### config.mk
export PLATFORM = asap7
export DESIGN_NAME = acq_sdram_sched_flat
export DESIGN_NICKNAME = d
export VERILOG_FILES = /design/src/rtl/acq_sdram_sched_if.sv /design/src/rtl/acq_sdram_sched.sv /design/src/flat_wrapper.sv
export SDC_FILE = /design/constraint.sdc
export NUM_CORES = 1
export LEC_CHECK = 0
export ABC_AREA = 0
export BUFFER_PORTS_ARGS = -buffer_cell BUFx2_ASAP7_75t_R
export CAP_MARGIN = 30
export CORE_MARGIN = 1
export CORE_UTILIZATION = 55
export CORNER = BC
export CTS_BUF_LIST = BUFx4_ASAP7_75t_R BUFx8_ASAP7_75t_R
export DETAILED_ROUTE_END_ITERATION = 10
export GPL_ROUTABILITY_DRIVEN = 0
export GPL_TIMING_DRIVEN = 0
export PLACE_DENSITY = 0.85
export SLEW_MARGIN = 10
export SYNTH_ARGS = -nofsm -noshare
export SYNTH_HDL_FRONTEND = slang
export SYNTH_SLANG_ARGS = --single-unit
export TNS_END_PERCENT = 50
### constraint.sdc
# times in ps, capacitances in fF
create_clock -name clk -period 600 [get_ports clk]
set_input_delay 60 -clock clk [delete_from_list [all_inputs] [get_ports clk]]
set_output_delay 60 -clock clk [all_outputs]
set_load 5 [all_outputs]
### src/rtl/acq_sdram_sched_if.sv
// Handshake bundle between the ADC capture scheduler and its host, sample source and SDRAM write FIFO.
interface acq_sdram_sched_if #(
   parameter int NUM_CH = 8,
   parameter int DATA_W = 16,
   parameter int CNT_W  = 24
);
   logic                     sdram_init_done;
   logic                     start;
   logic                     stop;
   logic [NUM_CH-1:0]        ch_mask;
   logic [CNT_W-1:0]         max_frames;
   logic                     sample_valid;
   logic [NUM_CH*DATA_W-1:0] ch_data;
   logic                     wr_fifo_afull;
   logic                     wr_load;
   logic                     wr_en;
   logic [DATA_W-1:0]        wr_data;
   logic                     busy;
   logic                     done;
   logic                     overrun;
   logic [CNT_W-1:0]         frame_cnt;
   logic [CNT_W-1:0]         word_cnt;

   modport slave (
      input  sdram_init_done, start, stop, ch_mask, max_frames,
             sample_valid, ch_data, wr_fifo_afull,
      output wr_load, wr_en, wr_data, busy, done, overrun, frame_cnt, word_cnt
   );

   modport master (
      output sdram_init_done, start, stop, ch_mask, max_frames,
             sample_valid, ch_data, wr_fifo_afull,
      input  wr_load, wr_en, wr_data, busy, done, overrun, frame_cnt, word_cnt
   );
endinterface

### src/rtl/acq_sdram_sched.sv
// Serialises per-frame ADC channel snapshots into the SDRAM write FIFO, honouring channel mask,
// FIFO back-pressure, frame limits and abort requests.
//
//  state    | meaning
//  ---------+-----------------------------------------------------------
//  IDLE     | after reset, waiting for an accepted start
//  LOAD     | one cycle: wr_load pulse, counters cleared
//  WAIT_SMP | waiting for sample_valid (or stop / SDRAM loss)
//  WRITE    | streaming the remaining enabled channels of a snapshot
//  DONE     | capture finished, done held until the next start
module acq_sdram_sched #(
   parameter int NUM_CH = 8,
   parameter int DATA_W = 16,
   parameter int CNT_W  = 24
) (
   input logic               clk,
   input logic               rst,
   acq_sdram_sched_if.slave  bus
);
   localparam int PTR_W = (NUM_CH > 1) ? $clog2(NUM_CH) : 1;

   typedef enum logic [2:0] {IDLE, LOAD, WAIT_SMP, WRITE, DONE} state_t;

   state_t                   state_q, state_d;
   logic [NUM_CH-1:0]        mask_q, mask_d;
   logic [CNT_W-1:0]         max_q, max_d;
   logic [NUM_CH*DATA_W-1:0] snap_q, snap_d;
   logic [PTR_W-1:0]         ptr_q, ptr_d;
   logic                     stop_pend_q, stop_pend_d;
   logic                     last_wr_q, last_wr_d;
   logic                     wr_load_q, wr_load_d;
   logic                     wr_en_q, wr_en_d;
   logic [DATA_W-1:0]        wr_data_q, wr_data_d;
   logic                     busy_q, busy_d;
   logic                     done_q, done_d;
   logic                     overrun_q, overrun_d;
   logic [CNT_W-1:0]         frame_cnt_q, frame_cnt_d;
   logic [CNT_W-1:0]         word_cnt_q, word_cnt_d;

   logic                     do_wr;
   logic [PTR_W-1:0]         wr_ptr;
   logic [DATA_W-1:0]        wr_word;
   logic [PTR_W:0]           nxt;
   logic                     halt_req;
   logic                     frame_limit;

   function automatic logic [PTR_W-1:0] first_en(input logic [NUM_CH-1:0] m);
      logic [PTR_W-1:0] r;
      r = '0;
      for (int i = NUM_CH-1; i >= 0; i--)
         if (m[i]) r = PTR_W'(i);
      return r;
   endfunction

   function automatic logic [PTR_W:0] next_en(input logic [NUM_CH-1:0] m, input logic [PTR_W-1:0] p);
      logic [PTR_W:0] r;
      r = '0;
      for (int i = NUM_CH-1; i >= 0; i--)
         if (m[i] && (i > int'(p))) r = {1'b1, PTR_W'(i)};
      return r;
   endfunction

   function automatic logic [CNT_W-1:0] sat_inc(input logic [CNT_W-1:0] v);
      return (&v) ? v : v + CNT_W'(1);
   endfunction

   always_comb begin
      state_d     = state_q;
      mask_d      = mask_q;
      max_d       = max_q;
      snap_d      = snap_q;
      ptr_d       = ptr_q;
      stop_pend_d = stop_pend_q;
      last_wr_d   = 1'b0;
      wr_en_d     = 1'b0;
      wr_data_d   = wr_data_q;
      overrun_d   = overrun_q;
      frame_cnt_d = frame_cnt_q;
      word_cnt_d  = word_cnt_q;
      do_wr       = 1'b0;
      wr_ptr      = ptr_q;
      wr_word     = snap_q[ptr_q*DATA_W +: DATA_W];
      nxt         = '0;
      halt_req    = bus.stop || !bus.sdram_init_done;
      frame_limit = (max_q != '0) &&
                    ((CNT_W+1)'(frame_cnt_q) + (CNT_W+1)'(1) == (CNT_W+1)'(max_q));

      case (state_q)
         IDLE, DONE: begin
            if (bus.start && bus.sdram_init_done && (bus.ch_mask != '0)) begin
               state_d     = LOAD;
               mask_d      = bus.ch_mask;
               max_d       = bus.max_frames;
               frame_cnt_d = '0;
               word_cnt_d  = '0;
               overrun_d   = 1'b0;
               stop_pend_d = 1'b0;
               ptr_d       = '0;
            end
         end
         LOAD: state_d = WAIT_SMP;
         WAIT_SMP: begin
            if (halt_req) begin
               state_d = DONE;
            end else if (bus.sample_valid) begin
               // The cycle showing a frame's last word still counts as busy for the sampler.
               if (last_wr_q) begin
                  overrun_d = 1'b1;
               end else begin
                  snap_d  = bus.ch_data;
                  ptr_d   = first_en(mask_q);
                  state_d = WRITE;
                  if (!bus.wr_fifo_afull) begin
                     do_wr   = 1'b1;
                     wr_ptr  = first_en(mask_q);
                     wr_word = bus.ch_data[first_en(mask_q)*DATA_W +: DATA_W];
                  end
               end
            end
         end
         WRITE: begin
            if (bus.sample_valid) overrun_d = 1'b1;
            if (halt_req) stop_pend_d = 1'b1;
            if (!bus.wr_fifo_afull) do_wr = 1'b1;
         end
         default: state_d = IDLE;
      endcase

      if (do_wr) begin
         wr_en_d    = 1'b1;
         wr_data_d  = wr_word;
         word_cnt_d = sat_inc(word_cnt_q);
         nxt        = next_en(mask_q, wr_ptr);
         if (nxt[PTR_W]) begin
            ptr_d   = nxt[PTR_W-1:0];
            state_d = WRITE;
         end else begin
            ptr_d       = '0;
            last_wr_d   = 1'b1;
            frame_cnt_d = sat_inc(frame_cnt_q);
            state_d     = (frame_limit || stop_pend_q || halt_req) ? DONE : WAIT_SMP;
         end
      end

      if (state_d == DONE) stop_pend_d = 1'b0;
      wr_load_d = (state_d == LOAD);
      busy_d    = (state_d == LOAD) || (state_d == WAIT_SMP) || (state_d == WRITE);
      done_d    = (state_d == DONE);
   end

   always_ff @(posedge clk or posedge rst) begin
      if (rst) begin
         state_q     <= IDLE;
         mask_q      <= '0;
         max_q       <= '0;
         snap_q      <= '0;
         ptr_q       <= '0;
         stop_pend_q <= 1'b0;
         last_wr_q   <= 1'b0;
         wr_load_q   <= 1'b0;
         wr_en_q     <= 1'b0;
         wr_data_q   <= '0;
         busy_q      <= 1'b0;
         done_q      <= 1'b0;
         overrun_q   <= 1'b0;
         frame_cnt_q <= '0;
         word_cnt_q  <= '0;
      end else begin
         state_q     <= state_d;
         mask_q      <= mask_d;
         max_q       <= max_d;
         snap_q      <= snap_d;
         ptr_q       <= ptr_d;
         stop_pend_q <= stop_pend_d;
         last_wr_q   <= last_wr_d;
         wr_load_q   <= wr_load_d;
         wr_en_q     <= wr_en_d;
         wr_data_q   <= wr_data_d;
         busy_q      <= busy_d;
         done_q      <= done_d;
         overrun_q   <= overrun_d;
         frame_cnt_q <= frame_cnt_d;
         word_cnt_q  <= word_cnt_d;
      end
   end

   assign bus.wr_load   = wr_load_q;
   assign bus.wr_en     = wr_en_q;
   assign bus.wr_data   = wr_data_q;
   assign bus.busy      = busy_q;
   assign bus.done      = done_q;
   assign bus.overrun   = overrun_q;
   assign bus.frame_cnt = frame_cnt_q;
   assign bus.word_cnt  = word_cnt_q;
endmodule
### src/flat_wrapper.sv
// flat-port wrapper written by rule: the top's interface ports become plain ports
module acq_sdram_sched_flat 
#(
   parameter int NUM_CH = 8,
   parameter int DATA_W = 16,
   parameter int CNT_W  = 24
)
  (clk, rst, bus_sdram_init_done, bus_start, bus_stop, bus_ch_mask, bus_max_frames, bus_sample_valid, bus_ch_data, bus_wr_fifo_afull, bus_wr_load, bus_wr_en, bus_wr_data, bus_busy, bus_done, bus_overrun, bus_frame_cnt, bus_word_cnt);
  acq_sdram_sched_if #(.NUM_CH(NUM_CH), .DATA_W(DATA_W), .CNT_W(CNT_W)) bus_i ();
  input logic clk;
  input logic rst;
  input wire logic [$bits(bus_i.sdram_init_done)-1:0] bus_sdram_init_done;
  input wire logic [$bits(bus_i.start)-1:0] bus_start;
  input wire logic [$bits(bus_i.stop)-1:0] bus_stop;
  input wire logic [$bits(bus_i.ch_mask)-1:0] bus_ch_mask;
  input wire logic [$bits(bus_i.max_frames)-1:0] bus_max_frames;
  input wire logic [$bits(bus_i.sample_valid)-1:0] bus_sample_valid;
  input wire logic [$bits(bus_i.ch_data)-1:0] bus_ch_data;
  input wire logic [$bits(bus_i.wr_fifo_afull)-1:0] bus_wr_fifo_afull;
  output wire logic [$bits(bus_i.wr_load)-1:0] bus_wr_load;
  output wire logic [$bits(bus_i.wr_en)-1:0] bus_wr_en;
  output wire logic [$bits(bus_i.wr_data)-1:0] bus_wr_data;
  output wire logic [$bits(bus_i.busy)-1:0] bus_busy;
  output wire logic [$bits(bus_i.done)-1:0] bus_done;
  output wire logic [$bits(bus_i.overrun)-1:0] bus_overrun;
  output wire logic [$bits(bus_i.frame_cnt)-1:0] bus_frame_cnt;
  output wire logic [$bits(bus_i.word_cnt)-1:0] bus_word_cnt;
  assign bus_i.sdram_init_done = bus_sdram_init_done;
  assign bus_i.start = bus_start;
  assign bus_i.stop = bus_stop;
  assign bus_i.ch_mask = bus_ch_mask;
  assign bus_i.max_frames = bus_max_frames;
  assign bus_i.sample_valid = bus_sample_valid;
  assign bus_i.ch_data = bus_ch_data;
  assign bus_i.wr_fifo_afull = bus_wr_fifo_afull;
  assign bus_wr_load = bus_i.wr_load;
  assign bus_wr_en = bus_i.wr_en;
  assign bus_wr_data = bus_i.wr_data;
  assign bus_busy = bus_i.busy;
  assign bus_done = bus_i.done;
  assign bus_overrun = bus_i.overrun;
  assign bus_frame_cnt = bus_i.frame_cnt;
  assign bus_word_cnt = bus_i.word_cnt;
  acq_sdram_sched #(.NUM_CH(NUM_CH), .DATA_W(DATA_W), .CNT_W(CNT_W)) u_core (.clk(clk), .rst(rst), .bus(bus_i));
endmodule
After elaboration in Yosys (flattened, before gate mapping)
Index checks and enable logic that the tools add are counted.
Cells by class
  $add $sub $neg: 3
  $lt $le $gt $ge: 7
  equality and inequality tests: 22
  shift-type cells: 2
  muxes and demuxes: 72
  bitwise logic cells: 2
  reductions and logical operators: 33
Operators with widths (count)
  variable part select 128 x 8 -> 16 bit: 2
  two-way mux 24 bit: 9
  two-way mux 3 bit: 31
  two-way mux 16 bit: 5
  adder 24 x 1 -> 24 bit, second input constant: 2
  AND reduction 24 bit: 2
  two-way mux 4 bit: 8
  adder 24 x 1 -> 25 bit, second input constant: 1
  equality test 25 x 24 -> 1 bit: 1
  nonzero test 24 bit: 1
  two-way mux 1 bit: 14
  equality test 3 x 2 -> 1 bit, second input constant: 4
  > comparator 3 bit, first input constant: 4
  case mux 3 bit (4 select lines): 1
  logical AND 1 bit: 10
  != test 3 x 1 -> 1 bit, second input constant: 3
  nonzero test 3 bit: 3
  != test 2 bit, second input constant: 4
  nonzero test 8 bit: 1
  equality test 3 x 1 -> 1 bit, second input constant: 2
  equality test 3 bit, second input constant: 2
  > comparator 2 x 3 -> 1 bit, first input constant: 2
  != test 3 x 2 -> 1 bit, second input constant: 2
  != test 3 bit, second input constant: 2
  other kinds (16): 25
Word-level totals
  flip-flop bits (word level): 237
  bits of input ports: 167
  output and inout bits: 69
  logic and storage cells: 156

Longest topological paths before layout
Gate-level depths: netlist (run 1).
  depth after elaboration: 28
  mapped depth: 13
  mapped depth without buffers: 10

Least setup slack after synthesis (run 1)
OpenSTA, ideal clock, no wires.
  kind: register to register
  start point: reg u_core.frame_cnt_q[1] (netlist: u_core.bus.frame_cnt[1])
  end point: reg u_core.busy_q (netlist: u_core.bus.busy)
  setup time: 5.2 ps
  data arrival time: 311.9 ps
  data required time: 594.8 ps
  setup slack: 282.9 ps
  cell stages (with the launch flop): 11
  path buffers: 2
  period minus slack after synthesis: 317.1 ps
  path through: DFFASRHQNx1 > OR5x1 > BUFx3 > OR3x1 > BUFx2 > NOR2x1 > XNOR2x2 > OR5x1 > OR5x1 > AO21x2 > AO21x2
On the way
  cells in the longest elaborated chain, start to end: 11
  elaborated cells between the ends (all ways): 13
  classes of those cells: add/sub (1); eq/ne (4); mux (3); reduce/logical (5)
Ends and longest elaborated chain
  start, declared: line acq_sdram_sched.sv:37  | logic [CNT_W-1:0] frame_cnt_q, frame_cnt_d;
  start signal, assigned: line acq_sdram_sched.sv:182  | frame_cnt_q <= frame_cnt_d;
  adder 24 x 1 -> 25 bit (*): line acq_sdram_sched.sv:86  | ((CNT_W+1)'(frame_cnt_q) + (CNT_W+1)'(1) == (CNT_W+1)'(max_q));
  equality test 25 x 24 -> 1 bit (*): line acq_sdram_sched.sv:86
  logical AND 1 bit (*): line acq_sdram_sched.sv:85  | frame_limit = (max_q != '0) &&
  logical OR 1 bit (*) (2 in a row): line acq_sdram_sched.sv:141  | state_d = (frame_limit || stop_pend_q || halt_req) ? DONE : WAIT_SMP;
  two-way mux 3 bit (*): line acq_sdram_sched.sv:141
  two-way mux 3 bit (*): line acq_sdram_sched.sv:134  | if (nxt[PTR_W]) begin
  two-way mux 3 bit (*): line acq_sdram_sched.sv:129  | if (do_wr) begin
  equality test 3 x 1 -> 1 bit / equality test 3 x 2 -> 1 bit (equally long branches): line acq_sdram_sched.sv:147  | busy_d = (state_d == LOAD) || (state_d == WAIT_SMP) || (state_d == WRITE);
  logical OR 1 bit: line acq_sdram_sched.sv:147
  logical OR 1 bit (*): line acq_sdram_sched.sv:147
  via u_core.busy_d: line acq_sdram_sched.sv:34  | logic busy_q, busy_d;
  end signal, assigned: line acq_sdram_sched.sv:179  | busy_q <= busy_d;
  end, declared: line acq_sdram_sched.sv:34
Mark *: on every way through the listed nets, which the timed path passes. The rest lies on a longest branch.
A chain may end at the register's enable or synchronous reset.

Worst setup path in the final report (run 1)
Ends and elaborated chain as after synthesis.

==> results.toml, run 1 <==
[finish]
finalNetCount = 2392
n_antenna_cell = 0
multi_input_area_um2 = 110
ff_latch_area_um2 = 89.5
num-fill-cells = 1866
final_cells = 2391
syn2layout_area_growth_pct = 24.4
drive_above_1_share_pct = 46.7
fin_util_pct = 69.6

[pwr]
p_seq_share_pct = 31.3
pwr-share-clk_pct = 15.5
switching_share_pct = 37.0
powerDensity_nw_per_um2 = 13100
peakVddDrop_v = 0.00379
p_int_w = 0.00220
power_frac_comb_pct = 53.2
switching_power_w = 0.00129
power.leakage_nw = 146

[logic_synthesis]
yosysTopAreaCell = "DFFASRHQNx1"
ys_seq_area_share_pct = 41.9
synth_cells = 1567
syn_avg_cell_area_um2 = 0.136
synthTopCellsByArea = "DFFASRHQNx1 (42%), OA21x2 (8.9%), NAND2x1 (7.8%)"
syn-cell-area_um2 = 214
yosys_most_used_dff = "DFFASRHQNx1"
synth_cell_types = 40
ys_warn_count = 1
synth_common_cells = "DFFASRHQNx1 (236), NAND2x1 (190), OA21x2 (187)"
synthArstFlopShare_pct = 100
synth_top_area_share_pct = 41.9
yosys_register_bits = 236
synth_most_common_cell = "DFFASRHQNx1"

[sta]
grt_setup_unrepaired = "false"
setup_viol = 0
setup_tns_ps = 0
fmax_mhz = 2850
worst_slack_ps = 249
fin_skew_ps = 7.54
slew_headroom_pct = 76.9
post-route-period-util_pct = 58.5
finalHoldViolations = 0
drv_slew = 0
min_period_ps = 351
worst_slew_pin_slew_ps = 73.8

[hold_path]
hp-class = "input pin to asynchronous set/reset pin"

[worst_setup_path]
cpMaxStageDelayCell = "DFFASRHQNx1"
regToRegSetupSlack_ps = 249
required_ps = 671
endpoint_kind = "flop"
rr_worst_depth = 10
path_max_fanout = 10
crit_path_frequent_cell = "OR5x1"
crit_chain = "OR5x1 > BUFx3 > OR3x1 > BUFx2 > NOR2x1 > XNOR2x2 > OR5x1 > OR5x1 > AO21x2 > AO21x2"
worstPathArrival_ps = 423
slowest_delay_ps = 59
critical_path_class = "flop to flop"
start_kind = "flop"

[placement]
dp_hpwl_um = 4650
dp.cells = 2185
place_ws_ps = 249
port_buffers = 234

[die]
core_area_um2 = 382
start_util_pct = 55.9
die_w_um = 21.7
dieArea_um2 = 471
rows = 72
pin_count = 236
die_h_um = 21.7

[routing]
drt_pre_antenna_iters = 4
routedWlPerCell_um = 2.63
m3WireLength_um = 3120
vias_per_cell = 7.74
via_count = 18500
drc_errors = 0
m4WireLength_um = 1040
drt-total-wl_um = 6280
first_iter_violations = 555
wl_m2_um = 1830
ant_nets = 0

[cts]
cts.sinks = 236
cts_buffers = 30
cts_resized = 0
cts-root-buf = "BUFx4"
clkTransAtPathRegs_ps = 13
cts_setup_buffers = 0
cts_tree = "done"
h-tree-depth = 1
clockBufferDepth = 3
clock_latency_ps = 79

[global_route]
grt_pass1_wl_um = 9360
grt_usage_pct = 15.6
grt_start_max_net_pins = 55
grt_pass1_vias = 16900
grt_overflow = 0

[outcome]
status = "completed"

[job]
drv_cap = 0
## through the flow
| stage | area [µm²] | hold slack [ps] | power, W |
|---|---|---|---|
| 2_1_floorplan | 224 | 40.3 | 0.00263 |
| 3_3_place_gp | 245 | 42.3 | 0.00289 |
| 3_5_place_dp | 247 | 42.2 | 0.00290 |
| 4_1_cts | 266 | 0.0868 | 0.00346 |
| 5_1_grt | 266 | 1.10 | 0.00357 |
| 6_report | 266 | 5.23 | 0.00349 |
## power groups by stage
stage               Combinational [W]  Sequential [W]  Clock (W)
floorplan                     0.00154         0.00109          0
detailed placement            0.00180         0.00110          0
global route                  0.00191         0.00110   0.000560
CTS                           0.00183         0.00109   0.000539
global placement              0.00177         0.00112          0
finish                        0.00186         0.00109   0.000541
## worst paths after layout
check / end / startpoint
worst max-delay path: u_core.bus.busy$_DFF_PP0_ / u_core.bus.frame_cnt[1]$_DFFE_PP0P_
worst min-delay path: u_core.max_q[7]$_DFFE_PP0P_ / rst
worst max register to register: u_core.bus.busy$_DFF_PP0_ / u_core.bus.frame_cnt[1]$_DFFE_PP0P_
worst min register to register: u_core.bus.word_cnt[13]$_DFFE_PP0P_ / u_core.bus.word_cnt[13]$_DFFE_PP0P_
max in group asynchronous: u_core.snap_q[19]$_DFFE_PP0P_ / rst
min in group clk: u_core.snap_q[107]$_DFFE_PP0P_ / bus_ch_data[107]
## layout by cell type (no fill, tap or decap), types with 10 or more instances in the layout
master	instances
AND3x1	35
AO21x1	119
AND2x2	107
XOR2x2	12
INVx1	136
TIEHIx1	236
BUFx8	34
AOI21x1	15
AO22x1	11
OA211x2	76
OR3x1	44
OR5x1	10
AO221x1	30
BUFx4	14
OA21x2	187
BUFx2	489
XNOR2x2	26
DFFASRHQNx1	236
OR2x2	64
NAND2x1	190
OAI21x1	63
NOR2x1	19
OR4x1	27
## critical path, delay by kind of cell (launching register included)
family	cells	cell delay, ps
compound gates	2	42
flops	1	59
xor+xnor	1	28
buf+inv	2	54
simple gates	5	159
## cells by family (layout without fill, tap and decap cells)
logic type,Yosys count,after routing,share of synthesized area (%)
flops,236,236,41.9
other cells,1,236,0.0205
xor+xnor,40,40,3.02
compound gates,527,527,26.8
simple gates,512,512,21.5
buf+inv,251,696,6.78
## sequential cells by signal, summed over array words and instances (netlist names), 2 cells and up
register,cells
u_core.mask_q,8
u_core.max_q,24
u_core.bus.wr_data,16
u_core.bus.word_cnt,24
u_core.snap_q,128
u_core.state_q,2
u_core.bus.frame_cnt,24
u_core.ptr_q,3
## what timing repair did
action,4_1_cts,5_1_grt
endpoints found under the hold margin,169,3
endpoints found under the setup margin,0,0
hold buffers,149,3
## final cells by class
| cell class | instances | area share, % |
|---|---|---|
| buffer | 112 | 3.15 |
| clock buffer | 48 | 2.78 |
| clock inverter | 6 | 0.165 |
| inverter | 139 | 2.31 |
| multi-input combinational | 1079 | 41.3 |
| sequential | 236 | 33.7 |
| tap | 144 | 1.58 |
| tie | 236 | 3.88 |
| timing repair buffer | 391 | 11.2 |
## per-layer routing
| layer | GRT usage, % | up-vias | part of all wire (%) |
|---|---|---|---|
| M3 | 33.2 | 1956 | 50 |
| M4 | 4.55 | 274 | 17 |
| M5 | 4.16 | 2 | 4.5 |
| M2 | 34.2 | 9813 | 29 |
| M1 | - | 6448 | - |
| M6 | 0 | 2 | 0 |
| M7 | 0.166 | - | 0.13 |
Note: power is estimated with default switching activity, not from simulation.
==> inputs of run 2 (changes only) <==
Settings changed: CORE_UTILIZATION 55 to 54, PLACE_DENSITY 0.85 to 0.87.
Clock period 600 ps to 300 ps, I/O delays scaled along.
==> run 2 against run 1 <==
Effect of this change:
- the run now ends with setup timing unresolved
- utilization is 6.8 points higher
- sequential share of layout area decreased by 3.7 points
- maximum frequency up 12%
- critical path depth rose by 1
- clock skew decreased by 0.055 ps
- final cell count rose by 18%
- hold slack got worse by 3.6 ps
- combinational power rose by 140%
- cell area up 12%
- critical path type unchanged
- critical endpoint is now u_core.bus.frame_cnt[4]$_DFFE_PP0P_
- highest routed layer unchanged
==> results.toml, run 2 (synthesis results as in run 1) <==
[outcome]
status = "complete, but fails checks"
violations = "setup timing"

[pwr]
power.leakage_nw = 173
peakVddDrop_v = 0.0106
powerDensity_nw_per_um2 = 25500
total_power_w = 0.00760

[hold_path]
hp-class = "input pin to flop"
min_from = "bus_stop"

[worst_setup_path]
path_max_fanout = 10
critical_path_class = "flop to flop"
endpoint_kind = "flop"
critPathTopFamily = "simple AND/OR/NAND/NOR gates"
worstPathArrival_ps = 377
slowest_delay_ps = 42
start_kind = "flop"
crit_buf_inv = 5
cpMaxStageDelayCell = "DFFASRHQNx1"
startpoint = "u_core.bus.frame_cnt[9]$_DFFE_PP0P_"
crit_chain = "BUFx6f > OR4x1 > OR5x1 > BUFx3 > OR5x1 > BUFx3 > BUFx3 > NOR2x1 > BUFx2 > OA21x2 > AO221x1"
crit_path_frequent_cell = "BUFx3"
required_ps = 363
r2r_start = "u_core.bus.frame_cnt[9]$_DFFE_PP0P_"

[finish]
largest_register_ffs = 128
finalNetCount = 2825
drive_above_1_share_pct = 55.6
syn2layout_area_growth_pct = 39.5
num-fill-cells = 1476
n_antenna_cell = 0
multi_input_area_um2 = 110
layout_commonest_cell = "BUFx2"
top_register = "u_core.snap_q"
ff_latch_area_um2 = 89.5
mostFrequentLayoutCells = "BUFx2 (861), DFFASRHQNx1 (236), TIEHIx1 (236), NAND2x1 (189), OA21x2 (187)"

[sta]
fin_skew_ps = 7.49
setup_viol = 18
min_period_ps = 313
drv_slew = 0
whs_ps = 1.67
finalHoldViolations = 0
post-route-period-util_pct = 104
worst_slew_pin_slew_ps = 168
worst_slack_ps = -13.4
grt_setup_unrepaired = "true"
slew_headroom_pct = 47.5
fmax_mhz = 3190

[die]
pin_count = 236
start_util_pct = 54.7
dieArea_um2 = 479
rows = 73
die_w_um = 21.9
die_h_um = 21.9
core_area_um2 = 391

[cts]
cts_tree = "done"
clock_latency_ps = 79
cts.sinks = 236
clkTransAtPathRegs_ps = 12
cts-root-buf = "BUFx4"
clockBufferDepth = 3
h-tree-depth = 1
cts_buffers = 29

[routing]
drt_pre_antenna_iters = 4
drc_errors = 0
first_iter_violations = 589
vias_per_cell = 7.65
drt-total-wl_um = 7470
routedWlPerCell_um = 2.65
via_count = 21600
ant_nets = 0

[job]
drv_cap = 0

[global_route]
grt_overflow = 0
grt_usage_pct = 17.5
grt_start_max_net_pins = 77
grt_pass1_vias = 19300
grt_pass1_wl_um = 10600

[placement]
dp_hpwl_um = 4670
port_buffers = 234
[run 2: cell type report]
class	count	share of cell area (%)
multi-input cells	1079	37.0
flip-flops and latches	236	30.0
repair buffers	826	20.7
tie cells	236	3.46
plain buffers	111	2.99
clock buffers	43	2.25
inverters	139	2.10
well taps	146	1.43
clock inverters	2	0.0489
[run 2: what timing repair did]
item,CTS,global route
gates resized for setup,22,13
endpoints found under the hold margin,242,62
hold buffers,457,76
gates cloned,0,2
endpoints found under the setup margin,38,32
pin swaps,17,11
setup buffers,42,12
[run 2: worst register-to-register path, stage delays in order, from the launching register on]
cell	delay, ps
DFFASRHQNx1	42
BUFx6f	16
OR4x1	29
OR5x1	35
BUFx3	16
OR5x1	41
BUFx3	18
BUFx3	14
NOR2x1	14
BUFx2	29
OA21x2	25
AO221x1	21
[run 2: per-stage QoR]
step | std cells | area [µm²] | util (%) | setup slack (ps) | setup TNS (ps)
floorplan | 1802 | 224 | - | -17.1 | -91.5
global placement | 2182 | 245 | 62.8 | -52.6 | -7954
detailed placement | 2185 | 246 | 63.1 | -41.6 | -1098
CTS | 2729 | 291 | 74.4 | -5.99 | -16.9
global route | 2818 | 298 | 76.3 | -15.8 | -156
finish | 2818 | 298 | 76.3 | -13.4 | -101
[run 2: worst paths after layout]
path	endpoint	slack, ps	cells after the start
setup / recovery	u_core.bus.frame_cnt[4]$_DFFE_PP0P_	-13	11
hold / removal	u_core.bus.done$_DFF_PP0_	2	5
min in group asynchronous	u_core.max_q[12]$_DFFE_PP0P_	11	6
hold reg to reg	u_core.bus.word_cnt[13]$_DFFE_PP0P_	46	1
setup reg to reg	u_core.bus.frame_cnt[4]$_DFFE_PP0P_	-13	11
max in group asynchronous	u_core.snap_q[16]$_DFFE_PP0P_	201	7
[run 2: per-layer routing]
metal  vias to the layer above  wire (µm)  GRT usage (%)
M1                        7305          -              -
M2                       11000       1870           35.9
M7                           -          1              0
M6                           2          6              0
M5                          12        389           5.35
M4                         411       1350           5.80
M3                        2805       3860           38.3
[run 2: power by group]
group          leakage, nW  total, W  internal, W  switching (W)
logic                  139   0.00439      0.00239        0.00199
clock network         5.81   0.00102     0.000572       0.000446
registers             27.9   0.00219      0.00182       0.000372
